Note: the PDK is modified. The flow below ran on IHP SG13G2 with a modified .lib file, in which the cells' delays, pin capacitances and power were randomly rescaled. The results are therefore not those of the original IHP SG13G2. The other PDK files (.lef, .gds, wire RC) are unchanged.

`src/rtl/traffic_light_ctrl.sv`:
```
// ---------------------------------------------------------------------------
// traffic_light_ctrl
//
// Phase sequencer for a two-road intersection (main road / side road).
// Counts one-second ticks per phase and drives the red/yellow/green lamps of
// both roads. Main green is held until the side-road sensor asks for service;
// night mode parks the junction in a flashing-yellow state.
//
// Phase order (timed):
//   MAIN_G -> MAIN_Y -> RED_A -> SIDE_G -> SIDE_Y -> RED_B -> MAIN_G
// Either all-red phase diverts to NIGHT when night_mode is set; NIGHT leaves
// through RED_B once night_mode drops.
//
// Ports:
//   clk         system clock
//   rst_n       synchronous active-low reset, sampled on rising clk
//   a_second    one-clk tick, once per second (every high cycle counts)
//   side_req    side-road vehicle sensor, level or pulse
//   night_mode  request flashing-yellow operation
//   main_light  {red,yellow,green} for the main road
//   side_light  {red,yellow,green} for the side road
//   phase       current state encoding
//   sec_left    ticks remaining in the current phase (0 in NIGHT)
//
// All outputs are decoded from registered state only; no input reaches an
// output combinationally.
// ---------------------------------------------------------------------------
module traffic_light_ctrl #(
  parameter int GREEN_TIME   = 20,  // 1..63
  parameter int YELLOW_TIME  = 5,   // 1..63
  parameter int ALL_RED_TIME = 2    // 1..63
) (
  input  logic       clk,
  input  logic       rst_n,
  input  logic       a_second,
  input  logic       side_req,
  input  logic       night_mode,
  output logic [2:0] main_light,
  output logic [2:0] side_light,
  output logic [2:0] phase,
  output logic [5:0] sec_left
);

  typedef enum logic [2:0] {
    MAIN_G = 3'd0,
    MAIN_Y = 3'd1,
    RED_A  = 3'd2,
    SIDE_G = 3'd3,
    SIDE_Y = 3'd4,
    RED_B  = 3'd5,
    NIGHT  = 3'd6,
    ILLEGAL = 3'd7
  } state_e;

  // Last count value of each timed phase (D-1).
  localparam logic [5:0] GREEN_LAST   = 6'(GREEN_TIME - 1);
  localparam logic [5:0] YELLOW_LAST  = 6'(YELLOW_TIME - 1);
  localparam logic [5:0] ALL_RED_LAST = 6'(ALL_RED_TIME - 1);

  // Lamp patterns {red,yellow,green}
  localparam logic [2:0] LAMP_RED    = 3'b100;
  localparam logic [2:0] LAMP_YELLOW = 3'b010;
  localparam logic [2:0] LAMP_GREEN  = 3'b001;

  state_e     state_q, state_d;
  logic [5:0] cnt_q, cnt_d;
  logic       req_lat_q, req_lat_d;
  logic       blink_q, blink_d;

  logic [5:0] last_cnt;   // D-1 of the current phase
  logic       at_last;    // counter sits on the final tick slot

  // Phase duration lookup; untimed states report 0 so sec_left reads 0.
  always_comb begin
    last_cnt = 6'd0;
    case (state_q)
      MAIN_G, SIDE_G: last_cnt = GREEN_LAST;
      MAIN_Y, SIDE_Y: last_cnt = YELLOW_LAST;
      RED_A, RED_B:   last_cnt = ALL_RED_LAST;
      default:        last_cnt = 6'd0;
    endcase
  end

  assign at_last = (cnt_q == last_cnt);

  // -------------------------------------------------------------------------
  // State register
  // -------------------------------------------------------------------------
  always_ff @(posedge clk) begin
    if (!rst_n) begin
      state_q   <= RED_B;
      cnt_q     <= 6'd0;
      req_lat_q <= 1'b0;
      blink_q   <= 1'b1;
    end else begin
      state_q   <= state_d;
      cnt_q     <= cnt_d;
      req_lat_q <= req_lat_d;
      blink_q   <= blink_d;
    end
  end

  // -------------------------------------------------------------------------
  // Next-state logic
  // -------------------------------------------------------------------------
  always_comb begin
    state_d   = state_q;
    cnt_d     = cnt_q;
    req_lat_d = req_lat_q;
    blink_d   = blink_q;

    // Side requests only matter while the side road is not already green.
    if (side_req && (state_q != SIDE_G)) begin
      req_lat_d = 1'b1;
    end

    if (state_q == ILLEGAL) begin
      // Unused encoding: park in all-red without waiting for a tick.
      state_d = RED_B;
      cnt_d   = 6'd0;
    end else if (a_second) begin
      case (state_q)
        MAIN_G: begin
          if (!at_last) begin
            cnt_d = cnt_q + 6'd1;
          end else if (req_lat_q || night_mode) begin
            state_d = MAIN_Y;
            cnt_d   = 6'd0;
          end
          // else: green is held with the counter parked on its last slot
        end
        MAIN_Y: begin
          if (at_last) begin
            state_d = RED_A;
            cnt_d   = 6'd0;
          end else begin
            cnt_d = cnt_q + 6'd1;
          end
        end
        RED_A: begin
          if (at_last) begin
            state_d = night_mode ? NIGHT : SIDE_G;
            cnt_d   = 6'd0;
          end else begin
            cnt_d = cnt_q + 6'd1;
          end
        end
        SIDE_G: begin
          if (at_last) begin
            state_d = SIDE_Y;
            cnt_d   = 6'd0;
          end else begin
            cnt_d = cnt_q + 6'd1;
          end
        end
        SIDE_Y: begin
          if (at_last) begin
            state_d = RED_B;
            cnt_d   = 6'd0;
          end else begin
            cnt_d = cnt_q + 6'd1;
          end
        end
        RED_B: begin
          if (at_last) begin
            state_d = night_mode ? NIGHT : MAIN_G;
            cnt_d   = 6'd0;
          end else begin
            cnt_d = cnt_q + 6'd1;
          end
        end
        NIGHT: begin
          if (!night_mode) begin
            state_d = RED_B;
            cnt_d   = 6'd0;
          end else begin
            blink_d = ~blink_q;
          end
        end
        default: begin
          state_d = RED_B;
          cnt_d   = 6'd0;
        end
      endcase
    end

    // Entering side green serves the pending request; this wins over a
    // request arriving on the same clock.
    if ((state_d == SIDE_G) && (state_q != SIDE_G)) begin
      req_lat_d = 1'b0;
    end

    // Flashing always starts with the lamps lit.
    if ((state_d == NIGHT) && (state_q != NIGHT)) begin
      blink_d = 1'b1;
    end
  end

  // -------------------------------------------------------------------------
  // Output decode
  // -------------------------------------------------------------------------
  always_comb begin
    main_light = LAMP_RED;
    side_light = LAMP_RED;
    phase      = state_q;
    sec_left   = 6'd0;

    case (state_q)
      MAIN_G: begin
        main_light = LAMP_GREEN;
        side_light = LAMP_RED;
      end
      MAIN_Y: begin
        main_light = LAMP_YELLOW;
        side_light = LAMP_RED;
      end
      SIDE_G: begin
        main_light = LAMP_RED;
        side_light = LAMP_GREEN;
      end
      SIDE_Y: begin
        main_light = LAMP_RED;
        side_light = LAMP_YELLOW;
      end
      NIGHT: begin
        main_light = {1'b0, blink_q, 1'b0};
        side_light = {1'b0, blink_q, 1'b0};
      end
      default: begin
        main_light = LAMP_RED;
        side_light = LAMP_RED;
      end
    endcase

    if ((state_q != NIGHT) && (state_q != ILLEGAL)) begin
      sec_left = last_cnt - cnt_q;
    end
  end

endmodule

```
`config.mk`:
```
export PLATFORM = ihp-sg13g2
export DESIGN_NAME = traffic_light_ctrl
export DESIGN_NICKNAME = d
export VERILOG_FILES = /design/src/rtl/traffic_light_ctrl.sv
export SDC_FILE = /design/constraint.sdc
export NUM_CORES = 1
export LEC_CHECK = 0
export BUFFER_PORTS_ARGS = -buffer_cell sg13g2_buf_1
export CAP_MARGIN = 10
export CORE_MARGIN = 24
export CORE_UTILIZATION = 54
export DETAILED_ROUTE_END_ITERATION = 12
export LIB_FILES = /design/modified/sg13g2_stdcell_typ_1p20V_25C.lib
export PLACE_DENSITY = 0.76
export SYNTH_ARGS = -nofsm -noshare
export SYNTH_HDL_FRONTEND = slang
export SYNTH_SLANG_ARGS = --single-unit
```
`constraint.sdc`:
```
create_clock -name clk -period 1.4 [get_ports clk]
set_clock_uncertainty 0.1 [all_clocks]
set_input_delay 0.07 -clock clk [delete_from_list [all_inputs] [get_ports clk]]
set_output_delay 0.07 -clock clk [all_outputs]
set_load 0.005 [all_outputs]
```
`ihp-sg13g2_excerpts/config.mk`:
```
# Excerpt of ihp-sg13g2/config.mk
# The design's config.mk overrides what is set with ?=.
export DONT_USE_CELLS += \
sg13g2_lgcp_1 \
sg13g2_sighold \
sg13g2_slgcp_1 \
sg13g2_dfrbp_2
export IO_PLACER_V ?= Metal2
export IO_PLACER_H ?= Metal3
export MIN_ROUTING_LAYER    ?= Metal2
export MAX_ROUTING_LAYER    ?= Metal5
```
`ihp-sg13g2_excerpts/tech.lef`:
```
# Excerpt of ihp-sg13g2/lef/sg13g2_tech.lef
LAYER Metal1
  TYPE ROUTING ;
  DIRECTION HORIZONTAL ;
  PITCH 0.42 ;
  WIDTH 0.16 ;
END Metal1
LAYER Metal2
  TYPE ROUTING ;
  DIRECTION VERTICAL ;
  PITCH 0.48 ;
  WIDTH 0.20 ;
END Metal2
LAYER Metal3
  TYPE ROUTING ;
  DIRECTION HORIZONTAL ;
  PITCH 0.42 ;
  WIDTH 0.20 ;
END Metal3
LAYER Metal4
  TYPE ROUTING ;
  DIRECTION VERTICAL ;
  PITCH 0.48 ;
  WIDTH 0.20 ;
END Metal4
LAYER Metal5
  TYPE ROUTING ;
  DIRECTION HORIZONTAL ;
  PITCH 0.42 ;
  WIDTH 0.20 ;
END Metal5
# Excerpt of ihp-sg13g2/lef/sg13g2_stdcell.lef
SITE CoreSite
  CLASS CORE ;
  SIZE 0.48 BY 3.78 ;
END CoreSite
```
`ihp-sg13g2_excerpts/setRC.tcl`:
```
# Excerpt of ihp-sg13g2/setRC.tcl
# kohm/um and pF/um, for estimates until the routed wires are extracted.
set_layer_rc -layer Metal2 -resistance 2.53519E-03 -capacitance 1.69121E-04
set_layer_rc -layer Metal3 -resistance 1.54329E-03 -capacitance 1.82832E-04
set_layer_rc -layer Metal4 -resistance 6.31424E-04 -capacitance 1.66454E-04
set_layer_rc -layer Metal5 -resistance 6.84051E-04 -capacitance 8.57431E-05
set_wire_rc -signal -resistance 2.07259E-03 -capacitance 1.73072E-04
set_wire_rc -clock -resistance 2.48603E-03 -capacitance 1.44812E-04
```
`ihp-sg13g2_excerpts/modified/cells.lib`:
```
/* Modified .lib (not the original IHP SG13G2 values) */
/* Excerpt of the modified library that the flow read. It holds, for a selection of cell families,
   the type with the most total area after synthesis of the first run. Some cells of the worst setup
   path after layout of the first run are included. Some of that path's arcs have their delay table,
   with only the index points near the path's slews and loads. Where several tables fit an arc's
   edges, the slowest sets its delay; tables that set no delay on this path are left out. The other
   tables are samples, cut to their first index points. Other cells, attributes and tables are
   omitted. */
/* /design/modified/sg13g2_stdcell_typ_1p20V_25C.lib (modified) */
library (sg13g2_stdcell_typ_1p20V_25C) {
  delay_model : table_lookup;
  capacitive_load_unit (1,pf);
  leakage_power_unit : "1pW";
  time_unit : "1ns";
  voltage_unit : "1V";
  nom_voltage : 1.2;
  power_lut_template (POWER_7x7ds1) {
    variable_1 : input_transition_time;
    variable_2 : total_output_net_capacitance;
  }
  lu_table_template (TIMING_DELAY_7x7ds1) {
    variable_1 : input_net_transition;
    variable_2 : total_output_net_capacitance;
  }
  power_lut_template (passive_POWER_7x1ds1) {
    variable_1 : input_transition_time;
  }
  cell (sg13g2_a21oi_1) {
    area : 9.072;
    cell_leakage_power : 88.1473;
    pin (Y) {
      direction : "output";
      function : "!((A1*A2)+B1)";
      max_capacitance : 0.3;
      internal_power () {
        related_pin : "B1";
        rise_power (POWER_7x7ds1) {
          index_1 ("0.0186, 0.0966, 0.174");
          index_2 ("0.001, 0.0234, 0.039");
          values ( \
            "0.00224888, 0.00269757, 0.00265618", \
            "0.00218927, 0.00244801, 0.00249617", \
            "0.00234369, 0.00237125, 0.00243092" \
          );
        }
      }
    }
    pin (A1) {
      direction : "input";
      capacitance : 0.00322489;
    }
    pin (A2) {
      direction : "input";
      capacitance : 0.00326295;
    }
    pin (B1) {
      direction : "input";
      capacitance : 0.00307977;
    }
  }
  cell (sg13g2_a221oi_1) {
    area : 14.5152;
    pin (Y) {
      direction : "output";
      function : "!((A1*A2)+(B1*B2)+C1)";
      max_capacitance : 0.3;
      timing () {
        related_pin : "A2";
        timing_sense : negative_unate;
        timing_type : combinational;
        when : "(A1 * B1 * !B2 * !C1)";
        cell_rise (TIMING_DELAY_7x7ds1) {
          index_1 ("0.0186, 0.0966");
          index_2 ("0.001, 0.0234, 0.039");
          values ( \
            "0.0865933, 0.232344, 0.332522", \
            "0.108688, 0.255356, 0.355685" \
          );
        }
      }
    }
    pin (A1) {
      direction : "input";
      capacitance : 0.00317421;
    }
    pin (A2) {
      direction : "input";
      capacitance : 0.00321264;
    }
    pin (B1) {
      direction : "input";
      capacitance : 0.00312925;
    }
    pin (B2) {
      direction : "input";
      capacitance : 0.00323203;
    }
    pin (C1) {
      direction : "input";
      capacitance : 0.00305581;
    }
  }
  cell (sg13g2_and2_1) {
    area : 9.072;
    cell_leakage_power : 68.805;
    pin (X) {
      direction : "output";
      function : "(A*B)";
      max_capacitance : 0.3;
      timing () {
        related_pin : "A";
        timing_sense : positive_unate;
        timing_type : combinational;
        cell_rise (TIMING_DELAY_7x7ds1) {
          index_1 ("0.0186, 0.0966");
          index_2 ("0.001, 0.0234, 0.039");
          values ( \
            "0.0669605, 0.136433, 0.180573", \
            "0.0994721, 0.169927, 0.213991" \
          );
        }
      }
    }
    pin (A) {
      direction : "input";
      capacitance : 0.00335618;
    }
    pin (B) {
      direction : "input";
      capacitance : 0.00334768;
    }
  }
  cell (sg13g2_buf_1) {
    area : 7.2576;
    cell_leakage_power : 87.1504;
    pin (X) {
      direction : "output";
      function : "A";
      max_capacitance : 0.3;
      timing () {
        related_pin : "A";
        timing_sense : positive_unate;
        timing_type : combinational;
        cell_rise (TIMING_DELAY_7x7ds1) {
          index_1 ("0.0186, 0.0966");
          index_2 ("0.001, 0.0234, 0.039");
          values ( \
            "0.0328026, 0.0761079, 0.104868", \
            "0.054763, 0.0984905, 0.127298" \
          );
        }
      }
    }
    pin (A) {
      direction : "input";
      capacitance : 0.00228602;
    }
  }
  cell (sg13g2_dfrbpq_1) {
    area : 48.9888;
    cell_leakage_power : 382.887;
    pin (Q) {
      direction : "output";
      function : "IQ";
      max_capacitance : 0.3;
      timing () {
        related_pin : "CLK";
        timing_sense : non_unate;
        timing_type : rising_edge;
        cell_rise (TIMING_DELAY_7x7ds1) {
          index_1 ("0.0186, 0.0966");
          index_2 ("0.039, 0.0648");
          values ( \
            "0.140382, 0.178473", \
            "0.160661, 0.198562" \
          );
        }
      }
    }
    pin (CLK) {
      direction : "input";
      capacitance : 0.00393295;
      internal_power () {
        rise_power (passive_POWER_7x1ds1) {
          index_1 ("0.0186, 0.0966");
          values ( \
            "0.00872697, 0.0084218" \
          );
        }
      }
    }
    pin (D) {
      direction : "input";
      capacitance : 0.00201586;
    }
    pin (RESET_B) {
      direction : "input";
      capacitance : 0.00722306;
    }
    ff (IQ,IQN) {
      clear : "RESET_B'";
      clocked_on : "CLK";
      next_state : "D";
    }
  }
  cell (sg13g2_inv_1) {
    area : 5.4432;
    cell_leakage_power : 35.2818;
    pin (Y) {
      direction : "output";
      function : "!(A)";
      max_capacitance : 0.3;
      timing () {
        related_pin : "A";
        timing_sense : negative_unate;
        timing_type : combinational;
        cell_fall (TIMING_DELAY_7x7ds1) {
          index_1 ("0.0186, 0.0966");
          index_2 ("0.001, 0.0234");
          values ( \
            "0.0139187, 0.0505037", \
            "0.0277789, 0.082495" \
          );
        }
      }
    }
    pin (A) {
      direction : "input";
      capacitance : 0.00324022;
    }
  }
  cell (sg13g2_mux2_1) {
    area : 18.144;
    cell_leakage_power : 162.584;
    pin (X) {
      direction : "output";
      function : "(!S*A0)+(S*A1)";
      max_capacitance : 0.3;
      timing () {
        related_pin : "A0";
        timing_sense : positive_unate;
        timing_type : combinational;
        cell_rise (TIMING_DELAY_7x7ds1) {
          index_1 ("0.0186, 0.0966");
          index_2 ("0.001, 0.0234");
          values ( \
            "0.0653205, 0.123709", \
            "0.0946831, 0.153347" \
          );
        }
      }
    }
    pin (A0) {
      direction : "input";
      capacitance : 0.00300299;
    }
    pin (A1) {
      direction : "input";
      capacitance : 0.00311538;
    }
    pin (S) {
      direction : "input";
      capacitance : 0.00545433;
    }
  }
  cell (sg13g2_nand2_1) {
    area : 7.2576;
    cell_leakage_power : 50.3723;
    pin (Y) {
      direction : "output";
      function : "!(A*B)";
      max_capacitance : 0.3;
      timing () {
        related_pin : "B";
        timing_sense : negative_unate;
        timing_type : combinational;
        cell_rise (TIMING_DELAY_7x7ds1) {
          index_1 ("0.0186, 0.0966");
          index_2 ("0.001, 0.0234");
          values ( \
            "0.0174762, 0.0595564", \
            "0.0344762, 0.0880922" \
          );
        }
      }
    }
    pin (A) {
      direction : "input";
      capacitance : 0.00352083;
    }
    pin (B) {
      direction : "input";
      capacitance : 0.00363331;
    }
  }
  cell (sg13g2_nor2_1) {
    area : 7.2576;
    cell_leakage_power : 67.9973;
    pin (Y) {
      direction : "output";
      function : "!(A+B)";
      max_capacitance : 0.3;
      timing () {
        related_pin : "B";
        timing_sense : negative_unate;
        timing_type : combinational;
        cell_fall (TIMING_DELAY_7x7ds1) {
          index_1 ("0.174, 0.3294, 0.6408");
          index_2 ("0.001, 0.0234, 0.039");
          values ( \
            "0.0490892, 0.138741, 0.178369", \
            "0.0619823, 0.185003, 0.236075", \
            "0.0785913, 0.252707, 0.322268" \
          );
        }
      }
    }
    pin (A) {
      direction : "input";
      capacitance : 0.00434817;
    }
    pin (B) {
      direction : "input";
      capacitance : 0.00417426;
    }
  }
  cell (sg13g2_o21ai_1) {
    area : 9.072;
    cell_leakage_power : 131.706;
    pin (Y) {
      direction : "output";
      function : "!((A1+A2)*B1)";
      max_capacitance : 0.3;
      timing () {
        related_pin : "A2";
        timing_sense : negative_unate;
        timing_type : combinational;
        cell_fall (TIMING_DELAY_7x7ds1) {
          index_1 ("0.0966, 0.174");
          index_2 ("0.001, 0.0234");
          values ( \
            "0.0425446, 0.114744", \
            "0.0511845, 0.134403" \
          );
        }
      }
      internal_power () {
        related_pin : "B1";
        rise_power (POWER_7x7ds1) {
          index_1 ("0.0186, 0.0966");
          index_2 ("0.001, 0.0234, 0.039");
          values ( \
            "0.001519, 0.00197964, 0.0019728", \
            "0.00138144, 0.00176794, 0.00180289" \
          );
        }
      }
    }
    pin (A1) {
      direction : "input";
      capacitance : 0.00387728;
    }
    pin (A2) {
      direction : "input";
      capacitance : 0.00384169;
    }
    pin (B1) {
      direction : "input";
      capacitance : 0.00369107;
    }
  }
  cell (sg13g2_or4_1) {
    area : 14.5152;
    cell_leakage_power : 129.073;
    pin (X) {
      direction : "output";
      function : "(A+B+C+D)";
      max_capacitance : 0.3;
      timing () {
        related_pin : "C";
        timing_sense : positive_unate;
        timing_type : combinational;
        cell_fall (TIMING_DELAY_7x7ds1) {
          index_1 ("0.0186, 0.0966, 0.174");
          index_2 ("0.001, 0.0234");
          values ( \
            "0.109717, 0.166899", \
            "0.126631, 0.184234", \
            "0.140732, 0.1989" \
          );
        }
      }
    }
    pin (A) {
      direction : "input";
      capacitance : 0.00390765;
    }
    pin (B) {
      direction : "input";
      capacitance : 0.0037707;
    }
    pin (C) {
      direction : "input";
      capacitance : 0.00372123;
    }
    pin (D) {
      direction : "input";
      capacitance : 0.00359726;
    }
  }
  cell (sg13g2_tiehi) {
    area : 7.2576;
    cell_leakage_power : 31.3557;
    pin (L_HI) {
      direction : "output";
      function : "1";
    }
  }
  cell (sg13g2_xnor2_1) {
    area : 14.5152;
    cell_leakage_power : 118.808;
    pin (Y) {
      direction : "output";
      function : "!(A^B)";
      max_capacitance : 0.3;
      timing () {
        related_pin : "A";
        timing_sense : non_unate;
        timing_type : combinational;
        cell_rise (TIMING_DELAY_7x7ds1) {
          index_1 ("0.0186, 0.0966, 0.174");
          index_2 ("0.001, 0.0234");
          values ( \
            "0.0320937, 0.109985", \
            "0.0483433, 0.128964", \
            "0.0584378, 0.145357" \
          );
        }
      }
    }
    pin (A) {
      direction : "input";
      capacitance : 0.00837647;
    }
    pin (B) {
      direction : "input";
      capacitance : 0.00758158;
    }
  }
}
```
Results with the modified .lib:
* Cells and area after synthesis of the first run, for the excerpt's cell types
** Instances and area
- dfrbpq_1 :: number 11, area 538.9 µm²
- o21ai_1 :: number 18, area 163.3 µm²
- a21oi_1 :: number 16, area 145.2 µm²
- nand2_1 :: number 20, area 145.2 µm²
- nor2_1 :: number 19, area 137.9 µm²
- buf_1 :: number 10, area 72.6 µm²
- xnor2_1 :: number 5, area 72.6 µm²
- a221oi_1 :: number 4, area 58.1 µm²
- inv_1 :: number 8, area 43.5 µm²
- or4_1 :: number 3, area 43.5 µm²
- and2_1 :: number 4, area 36.3 µm²
- mux2_1 :: number 1, area 18.1 µm²
- tiehi :: number 1, area 7.3 µm²
- types not in the excerpt (19) :: number 58, area 658.5 µm²
- all cells :: number 178, area 2140.9 µm²

* Slew, load and delay along the final worst setup path of the first run
With extracted wires. A load is pins plus wire; the timer also models wire resistance, so a delay can differ from the table's value at that load.
** Launch
- Path type :: register -> output
- Clock arrival at the launching flip-flop :: 0.1204 ns
** Arcs
- dfrbpq_1 :: arc CLK to Q, transitions rise to rise, input wire delay 0.0000 ns, input slew 0.0598 ns, fanout 7, load 0.0396 pF, arc delay 0.1517 ns
- buf_1 :: arc A to X, transitions rise to rise, input wire delay 0.0002 ns, input slew 0.0877 ns, fanout 8, load 0.0339 pF, arc delay 0.1151 ns
- inv_1 :: arc A to Y, transitions rise to fall, input wire delay 0.0002 ns, input slew 0.0950 ns, fanout 4, load 0.0186 pF, arc delay 0.0702 ns
- a221oi_1 :: arc A2 to Y, transitions fall to rise, input wire delay 0.0000 ns, input slew 0.0558 ns, fanout 1, load 0.0057 pF, arc delay 0.1279 ns
- o21ai_1 :: arc A2 to Y, transitions rise to fall, input wire delay 0.0001 ns, input slew 0.1006 ns, fanout 2, load 0.0125 pF, arc delay 0.0803 ns
- o21ai_1 :: arc A2 to Y, transitions fall to rise, input wire delay 0.0002 ns, input slew 0.0678 ns, fanout 4, load 0.0266 pF, arc delay 0.1773 ns
- nor2_1 :: arc B to Y, transitions rise to fall, input wire delay 0.0002 ns, input slew 0.1945 ns, fanout 2, load 0.0089 pF, arc delay 0.0840 ns
- or4_1 :: arc C to X, transitions fall to fall, input wire delay 0.0000 ns, input slew 0.0587 ns, fanout 1, load 0.0043 pF, arc delay 0.1268 ns
- nand2_1 :: arc B to Y, transitions fall to rise, input wire delay 0.0000 ns, input slew 0.0299 ns, fanout 1, load 0.0034 pF, arc delay 0.0245 ns
- buf_1 :: arc A to X, transitions rise to rise, input wire delay 0.0000 ns, input slew 0.0189 ns, fanout 1, load 0.0072 pF, arc delay 0.0448 ns
** At the end point
- Arrival time :: 1.1242 ns
- Required time :: 1.2300 ns
- Setup slack :: 0.1058 ns

Results with the modified .lib:
==> results of run 1 <==
[cell families (layout without fill, tap and decap cells)]
family / count (synthesis) / in the layout / share of synthesized area [%]
other: 1 / 11 / 0.339
and+or+nand+nor: 86 / 86 / 36.2
xor gates and xnor gates: 8 / 8 / 5.42
muxes: 1 / 1 / 0.848
DFF: 11 / 11 / 25.2
buffers and inverters: 23 / 44 / 9.15
AOI/OAI and AO/OA: 48 / 48 / 22.9
[worst register-to-register path, stage delays in order (launching register included)]
cell and delay (ns):
sg13g2_dfrbpq_1 0.16, sg13g2_nor2b_2 0.21, sg13g2_mux2_1 0.12, sg13g2_a221oi_1 0.11, sg13g2_nor3_2 0.12, sg13g2_a21o_2 0.11
sg13g2_nor2b_2 0.14, sg13g2_a21o_1 0.09
[per-layer routing]
layer	up-vias	routed length [um]
Metal5	-	1
Metal4	2	165
Metal3	35	1880
Metal2	607	2420
Metal1	669	-
[where the power goes]
group | total (W) | internal (W) | switching (W)
Sequential | 0.000429 | 0.000378 | 0.0000504
Clock | 0.000163 | 0.0000720 | 0.0000908
Combinational | 0.000787 | 0.000295 | 0.000492
[stage by stage]
| step | utilization [%] | hold WS, ns |
|---|---|---|
| final | 61.5 | 0.0132 |
| after global routing | 61.5 | 0.0111 |
| after CTS | 61.5 | 0.00340 |
| after detailed placement | 60.4 | 0.0958 |
| after global placement | 60.4 | 0.0965 |
| after floorplan | - | 0.0556 |
[path summary, 6_finish.rpt]
check                         from                    end  slack [ns]  depth (start not counted)
max            phase[1]$_SDFF_PN0_            sec_left[5]        0.11                          9
min                          rst_n    phase[0]$_SDFF_PN1_        0.01                          2
max reg2reg    phase[0]$_SDFF_PN1_  cnt_q[1]$_SDFFE_PP0P_        0.18                          7
min reg2reg  cnt_q[2]$_SDFFE_PP0P_  cnt_q[2]$_SDFFE_PP0P_        0.10                          1
[cell usage after synthesis (all sizes together), types with 3 or more instances]
| master | n |
|---|---|
| nor4 | 4 |
| dfrbpq | 11 |
| xor2 | 3 |
| a21oi | 16 |
| a22oi | 3 |
| nor2b | 7 |
| or4 | 3 |
| nand2b | 8 |
| and2 | 4 |
| xnor2 | 5 |
| nor2 | 19 |
| or2 | 4 |
| a221oi | 4 |
| nand2 | 20 |
| nand3 | 3 |
| a21o | 7 |
| inv | 9 |
| nor3 | 8 |
| buf | 14 |
| nand4 | 3 |
| o21ai | 18 |
[cell type report]
class / instances / share of cell area (%)
Inverter: 9 / 2.17
Tie cell: 11 / 3.42
Sequential cell: 11 / 23.1
Clock buffer: 4 / 1.79
Timing Repair Buffer: 31 / 9.70
Multi-Input combinational cell: 143 / 59.9
[state kept, by name, indices dropped and copies added (netlist names)]
register   count
req_lat_q      1
phase          3
blink_q        1
cnt_q          6
==> flow_summary.json, run 1 <==
{
  "outcome": "finished clean",
  "hold_path.class": "in -> reg",
  "postCtsSetupBuffers": 0,
  "well_tap_count": 0,
  "synth_area_leader_cell": "sg13g2_dfrbpq_1",
  "placement.cell_area_sq_um": 2300,
  "setup.worst_path.start_class": "flip-flop",
  "number_of_cts_inserted_buffers": 3,
  "globalRoutemetal3Util_pct": 7.54,
  "die_area_sq_um": 12300,
  "synth.lib_cells_used.distinct": 32,
  "totalPowerFinal_w": 0.00138,
  "finalSetupViolCount": 0,
  "synthToLayoutAreaGrowth_pct": 9.15,
  "synth.cell_area_sq_um": 2140,
  "grt.metal4_usage_pct": 0,
  "timing.final.crit_period_ns": 1.29,
  "final_max_slew_viol_count": 0,
  "drt_pre_antenna_iters": 4,
  "grt_pass1_vias": 1230,
  "worst_slew_pin_slew_ns": 0.235,
  "fin_cells": 209,
  "clock_insertion_delay_at_the_later_pin_of_the_skew_report_ns": 0.12,
  "critical_path.n_buffers_inverters": 3,
  "final_hold_viol_count": 0,
  "synthesized_area_per_cell_sq_um": 12.0,
  "route.detailed.vias_per_inst": 6.28,
  "fin_setup_tns_ns": 0,
  "cts_hold_buf": 0,
  "first_pass_grt_wire_length_um": 7590,
  "p_per_area_nw_per_um2": 590,
  "critical_path.top_delay_family": "compound AO/OA/AOI/OAI gates",
  "drv.max_cap_violation_count": 0,
  "mostFrequentLayoutCell": "sg13g2_buf_1",
  "max_fanout_violation_count": 0,
  "initial_antenna_violation_count": 0,
  "worst_setup_hold_path_clk_slew_ns": 0.06,
  "post-place-cells": 205,
  "cts.sinks": 11,
  "synth_top_flop_cell": "sg13g2_dfrbpq_1",
  "worstPathMaxFanout": 8,
  "wl_per_cell_um": 21.4,
  "max_clock_freq_ghz": 0.773,
  "num_io_pins": 20,
  "port_buffers": 19,
  "netlist_instances": 178,
  "vdd.ir_drop.worst_v": 0.00838,
  "slew_headroom_pct": 90.6,
  "cts_tree": "done",
  "worstPathCellList": "buf_1 -> inv_1 -> a221oi_1 -> o21ai_1 -> o21ai_1 -> nor2_1 -> or4_1 -> nand2_1 -> buf_1",
  "power.leakage_nw": 58.4,
  "yosysSeqAreaShare_pct": 25.2,
  "final_cycle_share_pct": 92.4,
  "die-height_um": 111,
  "design.core.area_sq_um": 3800,
  "grt_overflow_total": 0,
  "layout.cells.most_common_list": "30 x sg13g2_buf_1, 20 x sg13g2_nand2_1, 19 x sg13g2_nor2_1",
  "n_antenna_cell": 0,
  "yosys.area.top_type_share_pct": 25.2,
  "grt.busiest_layer": "Metal2",
  "chipWidth_um": 111,
  "core.rowCount": 16,
  "crit_required_ns": 1.23,
  "initial_utilization_pct": 56.3,
  "yosys-top-cells-area": "sg13g2_dfrbpq_1 25%, sg13g2_o21ai_1 7.6%, sg13g2_a21oi_1 6.8%, sg13g2_nand2_1 6.8%, sg13g2_nor2_1 6.4%",
  "critPathArrivalTime_ns": 1.12,
  "yosysWarnings": 1,
  "drt_iter0_drc": 120,
  "cts_root_buf": "sg13g2_buf_2",
  "gp_routability_congestion": 0.475,
  "timing.critical_path.to_type": "primary output",
  "postCtsResizedCells": 0,
  "rsz0062_at_grt": "no",
  "antenna_left": 0,
  "global_route.usage.total_pct": 5.34,
  "routed-via-count": 1313,
  "cts_max_path_buffers": 2,
  "criticalPathCategory": "reg -> out",
  "routed_wl_um": 4470,
  "register_area_sq_um": 539,
  "nFillCells": 231,
  "crit_path_top_delay_cell": "sg13g2_o21ai_1",
  "finalNetCount": 215,
  "detailed_place_hpwl_um": 3490,
  "h-tree-depth": 1,
  "fraction_of_layout_instances_using_a_drive_strength_above_1_pct": 5.74,
  "critPathMaxStageDelay_ns": 0.18,
  "yosys_register_bits": 11,
  "global_route.usage.metal2_pct": 14.7,
  "place_ws_ns": 0.217,
  "grt_start_max_net_pins": 9,
  "worst_slack_ns": 0.106,
  "post_layout_inst_area_sq_um": 2340,
  "drcViolationCount": 0,
  "multi_input_area_sq_um": 1400
}
(Power assumes the default switching activity.)
==> run 2, diff against run 1 <==
- RECOVER_POWER: unset -> 100
Results with the modified .lib:
==> flow_summary.json, run 2 (synthesis results as in run 1) <==
{
  "outcome": "finished clean",
  "well_tap_count": 0,
  "postCtsResizedCells": 0,
  "core.rowCount": 16,
  "final_hold_viol_count": 0,
  "worst_setup_hold_path_clk_slew_ns": 0.06,
  "final_cycle_share_pct": 91.7,
  "power.leakage_nw": 58.3,
  "mostFrequentLayoutCell": "sg13g2_buf_1",
  "routed_wl_um": 4480,
  "slew_headroom_pct": 89.2,
  "die-height_um": 111,
  "timing.critical_path.to_type": "primary output",
  "port_buffers": 19,
  "n_antenna_cell": 0,
  "cts_root_buf": "sg13g2_buf_2",
  "setup.worst_path.start_class": "flip-flop",
  "initial_antenna_violation_count": 0,
  "critPathArrivalTime_ns": 1.11,
  "chipWidth_um": 111,
  "finalNetCount": 215,
  "worst_slew_pin_slew_ns": 0.270,
  "finalSetupViolCount": 0,
  "fin_cells": 209,
  "p_per_area_nw_per_um2": 589,
  "drt_pre_antenna_iters": 4,
  "clock_insertion_delay_at_the_later_pin_of_the_skew_report_ns": 0.12,
  "drt_iter0_drc": 138,
  "cts_max_path_buffers": 2,
  "h-tree-depth": 1,
  "initial_utilization_pct": 56.3,
  "drcViolationCount": 0,
  "cts_tree": "done",
  "vdd.ir_drop.worst_v": 0.00613,
  "design.core.area_sq_um": 3800,
  "nFillCells": 233,
  "synthToLayoutAreaGrowth_pct": 8.90,
  "metal2_layer_wirelength_in_the_final_routing_um": 2410,
  "max_reg_flops": 6,
  "final_core_utilization_pct": 61.3,
  "timing.final.crit_period_ns": 1.28,
  "global_route.usage.total_pct": 5.34,
  "criticalPathCategory": "reg -> out",
  "gp_routability_congestion": 0.475,
  "grt_start_max_net_pins": 9,
  "cts.sinks": 11,
  "routed-via-count": 1307,
  "worstPathMaxFanout": 8,
  "cts_hold_buf": 0,
  "metal4RoutedLength_um": 173,
  "postCtsSetupBuffers": 0,
  "hold_path.class": "in -> reg",
  "die_area_sq_um": 12300,
  "antenna_left": 0,
  "regMostFlops": "cnt_q",
  "wl_per_cell_um": 21.4,
  "layout.cells.most_common_list": "31 x sg13g2_buf_1, 20 x sg13g2_nand2_1, 19 x sg13g2_nor2_1",
  "detailed_place_hpwl_um": 3490,
  "placement.cell_area_sq_um": 2300,
  "max_clock_freq_ghz": 0.779,
  "number_of_cts_inserted_buffers": 3,
  "final_max_slew_viol_count": 0,
  "drv.max_cap_violation_count": 0,
  "route.detailed.vias_per_inst": 6.25,
  "fraction_of_layout_instances_using_a_drive_strength_above_1_pct": 4.78,
  "num_io_pins": 20,
  "crit_required_ns": 1.23,
  "post-place-cells": 205,
  "max_fanout_violation_count": 0,
  "post_layout_inst_area_sq_um": 2330,
  "grt_pass1_vias": 1230,
  "first_pass_grt_wire_length_um": 7590,
  "route.metal3.wl_um": 1890,
  "rsz0062_at_grt": "no",
  "grt_overflow_total": 0,
  "fin_setup_tns_ns": 0
}
## run 2: routing by layer
| layer | up-vias | part of all wire, % | global-route usage, % |
|---|---|---|---|
| Metal3 | 33 | 42 | 7.54 |
| Metal1 | 669 | - | - |
| Metal4 | 0 | 3.9 | 0 |
| Metal2 | 605 | 54 | 14.7 |
| Metal5 | - | 0 | 0 |
## run 2: final cells by class
type                       instances  area, sq um  share of cell area (%)
clock buffer                       4         41.7                    1.79
inverter                           9         50.8                    2.18
multi-input combinational        143         1400                    59.8
sequential                        11          539                    23.1
tie                               11         79.8                    3.42
timing repair buffer              31          225                    9.65
## run 2: critical path: stages (launching register included)
cell and delay (ns):
sg13g2_dfrbpq_1 0.15, sg13g2_buf_1 0.11, sg13g2_inv_1 0.07, sg13g2_a221oi_1 0.13
sg13g2_o21ai_1 0.08, sg13g2_o21ai_1 0.17, sg13g2_nor2_1 0.08, sg13g2_or4_1 0.13
sg13g2_nand2_1 0.02, sg13g2_buf_1 0.04
## run 2: worst paths after layout
path / from / end / slack [ns] / depth (start not counted)
setup / recovery: phase[1]$_SDFF_PN0_ / sec_left[5] / 0.12 / 9
hold / removal: rst_n / phase[0]$_SDFF_PN1_ / 0.01 / 2
setup reg to reg: phase[1]$_SDFF_PN0_ / cnt_q[1]$_SDFFE_PP0P_ / 0.12 / 7
hold reg to reg: cnt_q[2]$_SDFFE_PP0P_ / cnt_q[2]$_SDFFE_PP0P_ / 0.10 / 1
## run 2: power by group
part	total (W)	internal (W)	switching, W
registers	0.000427	0.000378	0.0000488
logic	0.000783	0.000291	0.000492
clock network	0.000162	0.0000720	0.0000903
## run 2: through the flow
stage	setup slack [ns]	power, W	hold slack, ns
6_report	0.116	0.00137	0.0127
5_1_grt	0.00596	0.00150	0.0111
4_1_cts	0.117	0.00138	0.00340
3_5_place_dp	0.217	0.00121	0.0958
3_3_place_gp	0.204	0.00120	0.0965
2_1_floorplan	0.243	0.00104	0.0556
==> run 3, diff against run 2 <==
- CAP_MARGIN: 10 -> 25
- clock period: 1.4 -> 1.55 ns (I/O delays scaled with it)
Results with the modified .lib:
==> flow_summary.json, run 3 (synthesis results as in run 1) <==
{
  "p_per_area_nw_per_um2": 534,
  "grt_overflow_total": 0,
  "initial_utilization_pct": 56.3,
  "cts_hold_buf": 0,
  "routed_wl_um": 4600,
  "final_cycle_share_pct": 84.1,
  "number_of_cts_inserted_buffers": 3,
  "seqPwrFrac_pct": 30.3,
  "max_fanout_violation_count": 0,
  "synthToLayoutAreaGrowth_pct": 8.90,
  "route.detailed.vias_per_inst": 6.31,
  "pwr-share-comb_pct": 58.0,
  "drt_iter0_drc": 162,
  "hold_path.class": "in -> reg",
  "outcome": "finished clean",
  "finalSetupViolCount": 0,
  "cts_root_buf": "sg13g2_buf_2",
  "well_tap_count": 0,
  "worst_setup_hold_path_clk_slew_ns": 0.06,
  "hold_path_end": "phase[2]$_SDFF_PN1_",
  "nFillCells": 227,
  "die_area_sq_um": 12300,
  "die-height_um": 111,
  "detailed_place_hpwl_um": 3770,
  "max_clock_freq_ghz": 0.767,
  "gp_routability_congestion": 0.477,
  "rsz0062_at_grt": "no",
  "worst_slack_on_hold_paths_ns": 0.0126,
  "chipWidth_um": 111,
  "crit-reg2reg-launch": "phase[1]$_SDFF_PN0_",
  "power_report.internal_total_w": 0.000668,
  "whs_path_depth": 2,
  "slew_headroom_pct": 89.7,
  "mostFrequentLayoutCell": "sg13g2_buf_1",
  "fraction_of_layout_instances_using_a_drive_strength_above_1_pct": 4.29,
  "slack_of_the_worst_reg_to_reg_path_ns": 0.25,
  "core.rowCount": 16,
  "crit_required_ns": 1.51,
  "wl_per_cell_um": 21.9,
  "drv.max_cap_violation_count": 0,
  "timing.critical_path.to_type": "flip-flop",
  "setup.worst_path.start_class": "flip-flop",
  "criticalPathCategory": "reg -> reg",
  "clock_insertion_delay_at_the_later_pin_of_the_skew_report_ns": 0.12,
  "final_max_slew_viol_count": 0,
  "switching_share_pct": 46.4,
  "num_io_pins": 20,
  "final_core_utilization_pct": 61.3,
  "design.core.area_sq_um": 3800,
  "n_antenna_cell": 0,
  "worstPathMaxFanout": 6,
  "drcViolationCount": 0,
  "postCtsResizedCells": 0,
  "placement.cell_area_sq_um": 2300,
  "antenna_left": 0,
  "global_route.usage.total_pct": 5.25,
  "port_buffers": 19,
  "logic_depth_of_the_worst_register_to_register_path": 7,
  "final_hold_viol_count": 0,
  "critPathArrivalTime_ns": 1.26,
  "max_reg_flops": 6,
  "worst_slew_pin_slew_ns": 0.258,
  "clockPowerShare_pct": 11.7,
  "net-switching-power_w": 0.000578,
  "worst_r2r_dst": "cnt_q[2]$_SDFFE_PP0P_",
  "h-tree-depth": 1,
  "postCtsSetupBuffers": 0,
  "fin_cells": 210,
  "layout.cells.most_common_list": "32 x sg13g2_buf_1, 20 x sg13g2_nand2_1, 19 x sg13g2_nor2_1",
  "grt_start_max_net_pins": 9,
  "post-place-cells": 206,
  "cts.sinks": 11,
  "grt_pass1_vias": 1260,
  "first_pass_grt_wire_length_um": 7500,
  "finalNetCount": 216,
  "post_layout_inst_area_sq_um": 2330,
  "power.leakage_nw": 59.6,
  "regMostFlops": "cnt_q",
  "initial_antenna_violation_count": 0,
  "drt_pre_antenna_iters": 4,
  "vdd.ir_drop.worst_v": 0.00368,
  "fin_setup_tns_ns": 0,
  "cts_tree": "done",
  "hp-start": "rst_n",
  "cts_max_path_buffers": 2,
  "routed-via-count": 1326,
  "timing.final.crit_period_ns": 1.30
}
==> run 3: cell types whose count changed in the layout (fill, tap and decap cells not counted) <==
cell / delta
sg13g2_nor3_2: -1
sg13g2_nor3_1: +1
sg13g2_buf_1: +1
==> run 3: worst max-delay path by stage <==
stage / start / end / depth (start not counted)
after global routing: phase[1]$_SDFF_PN0_ / cnt_q[2]$_SDFFE_PP0P_ / 7
after floorplan: phase[0]$_SDFF_PN1_ / cnt_q[4]$_SDFFE_PP0P_ / 8
after global placement: phase[0]$_SDFF_PN1_ / cnt_q[2]$_SDFFE_PP0P_ / 8
after CTS: phase[1]$_SDFF_PN0_ / sec_left[5] / 9
final: phase[1]$_SDFF_PN0_ / cnt_q[2]$_SDFFE_PP0P_ / 7
after detailed placement: phase[0]$_SDFF_PN1_ / cnt_q[2]$_SDFFE_PP0P_ / 8
==> run 3: critical path, stage by stage, from the launching register on <==
cell and delay (ns):
sg13g2_dfrbpq_1 0.14, sg13g2_nor2b_1 0.26, sg13g2_mux2_1 0.13, sg13g2_a221oi_1 0.10
sg13g2_nor3_1 0.17, sg13g2_a21o_2 0.13, sg13g2_nor2b_2 0.13, sg13g2_a21o_1 0.10
==> run 3: layout make-up <==
class                           instances  area [sq um]  area share (%)
Timing Repair Buffer                   32           232            9.96
Inverter                                9          50.8            2.18
Multi-Input combinational cell        143          1390            59.5
Tie cell                               11          79.8            3.42
Clock buffer                            4          41.7            1.79
Sequential cell                        11           539            23.1
==> run 3: metal layers <==
layer,vias up,routed length (um),GRT usage (%)
Metal2,614,2610,14.9
Metal5,-,0,0
Metal3,42,1800,7.07
Metal1,670,-,-
Metal4,0,196,0.0775
==> run 3: stage by stage <==
| step | power [W] | setup WS, ns |
|---|---|---|
| CTS | 0.00126 | 0.289 |
| global placement | 0.00109 | 0.389 |
| finish | 0.00125 | 0.246 |
| global route | 0.00134 | 0.139 |
| detailed placement | 0.00111 | 0.342 |
| floorplan | 0.000940 | 0.393 |
==> run 3: power groups by stage <==
stage / Combinational [W] / Clock [W] / Sequential [W]
after floorplan: 0.000580 / 0 / 0.000361
after global placement: 0.000707 / 0 / 0.000382
after detailed placement: 0.000726 / 0 / 0.000384
after CTS: 0.000732 / 0.000147 / 0.000379
after global routing: 0.000801 / 0.000157 / 0.000383
final: 0.000722 / 0.000146 / 0.000378
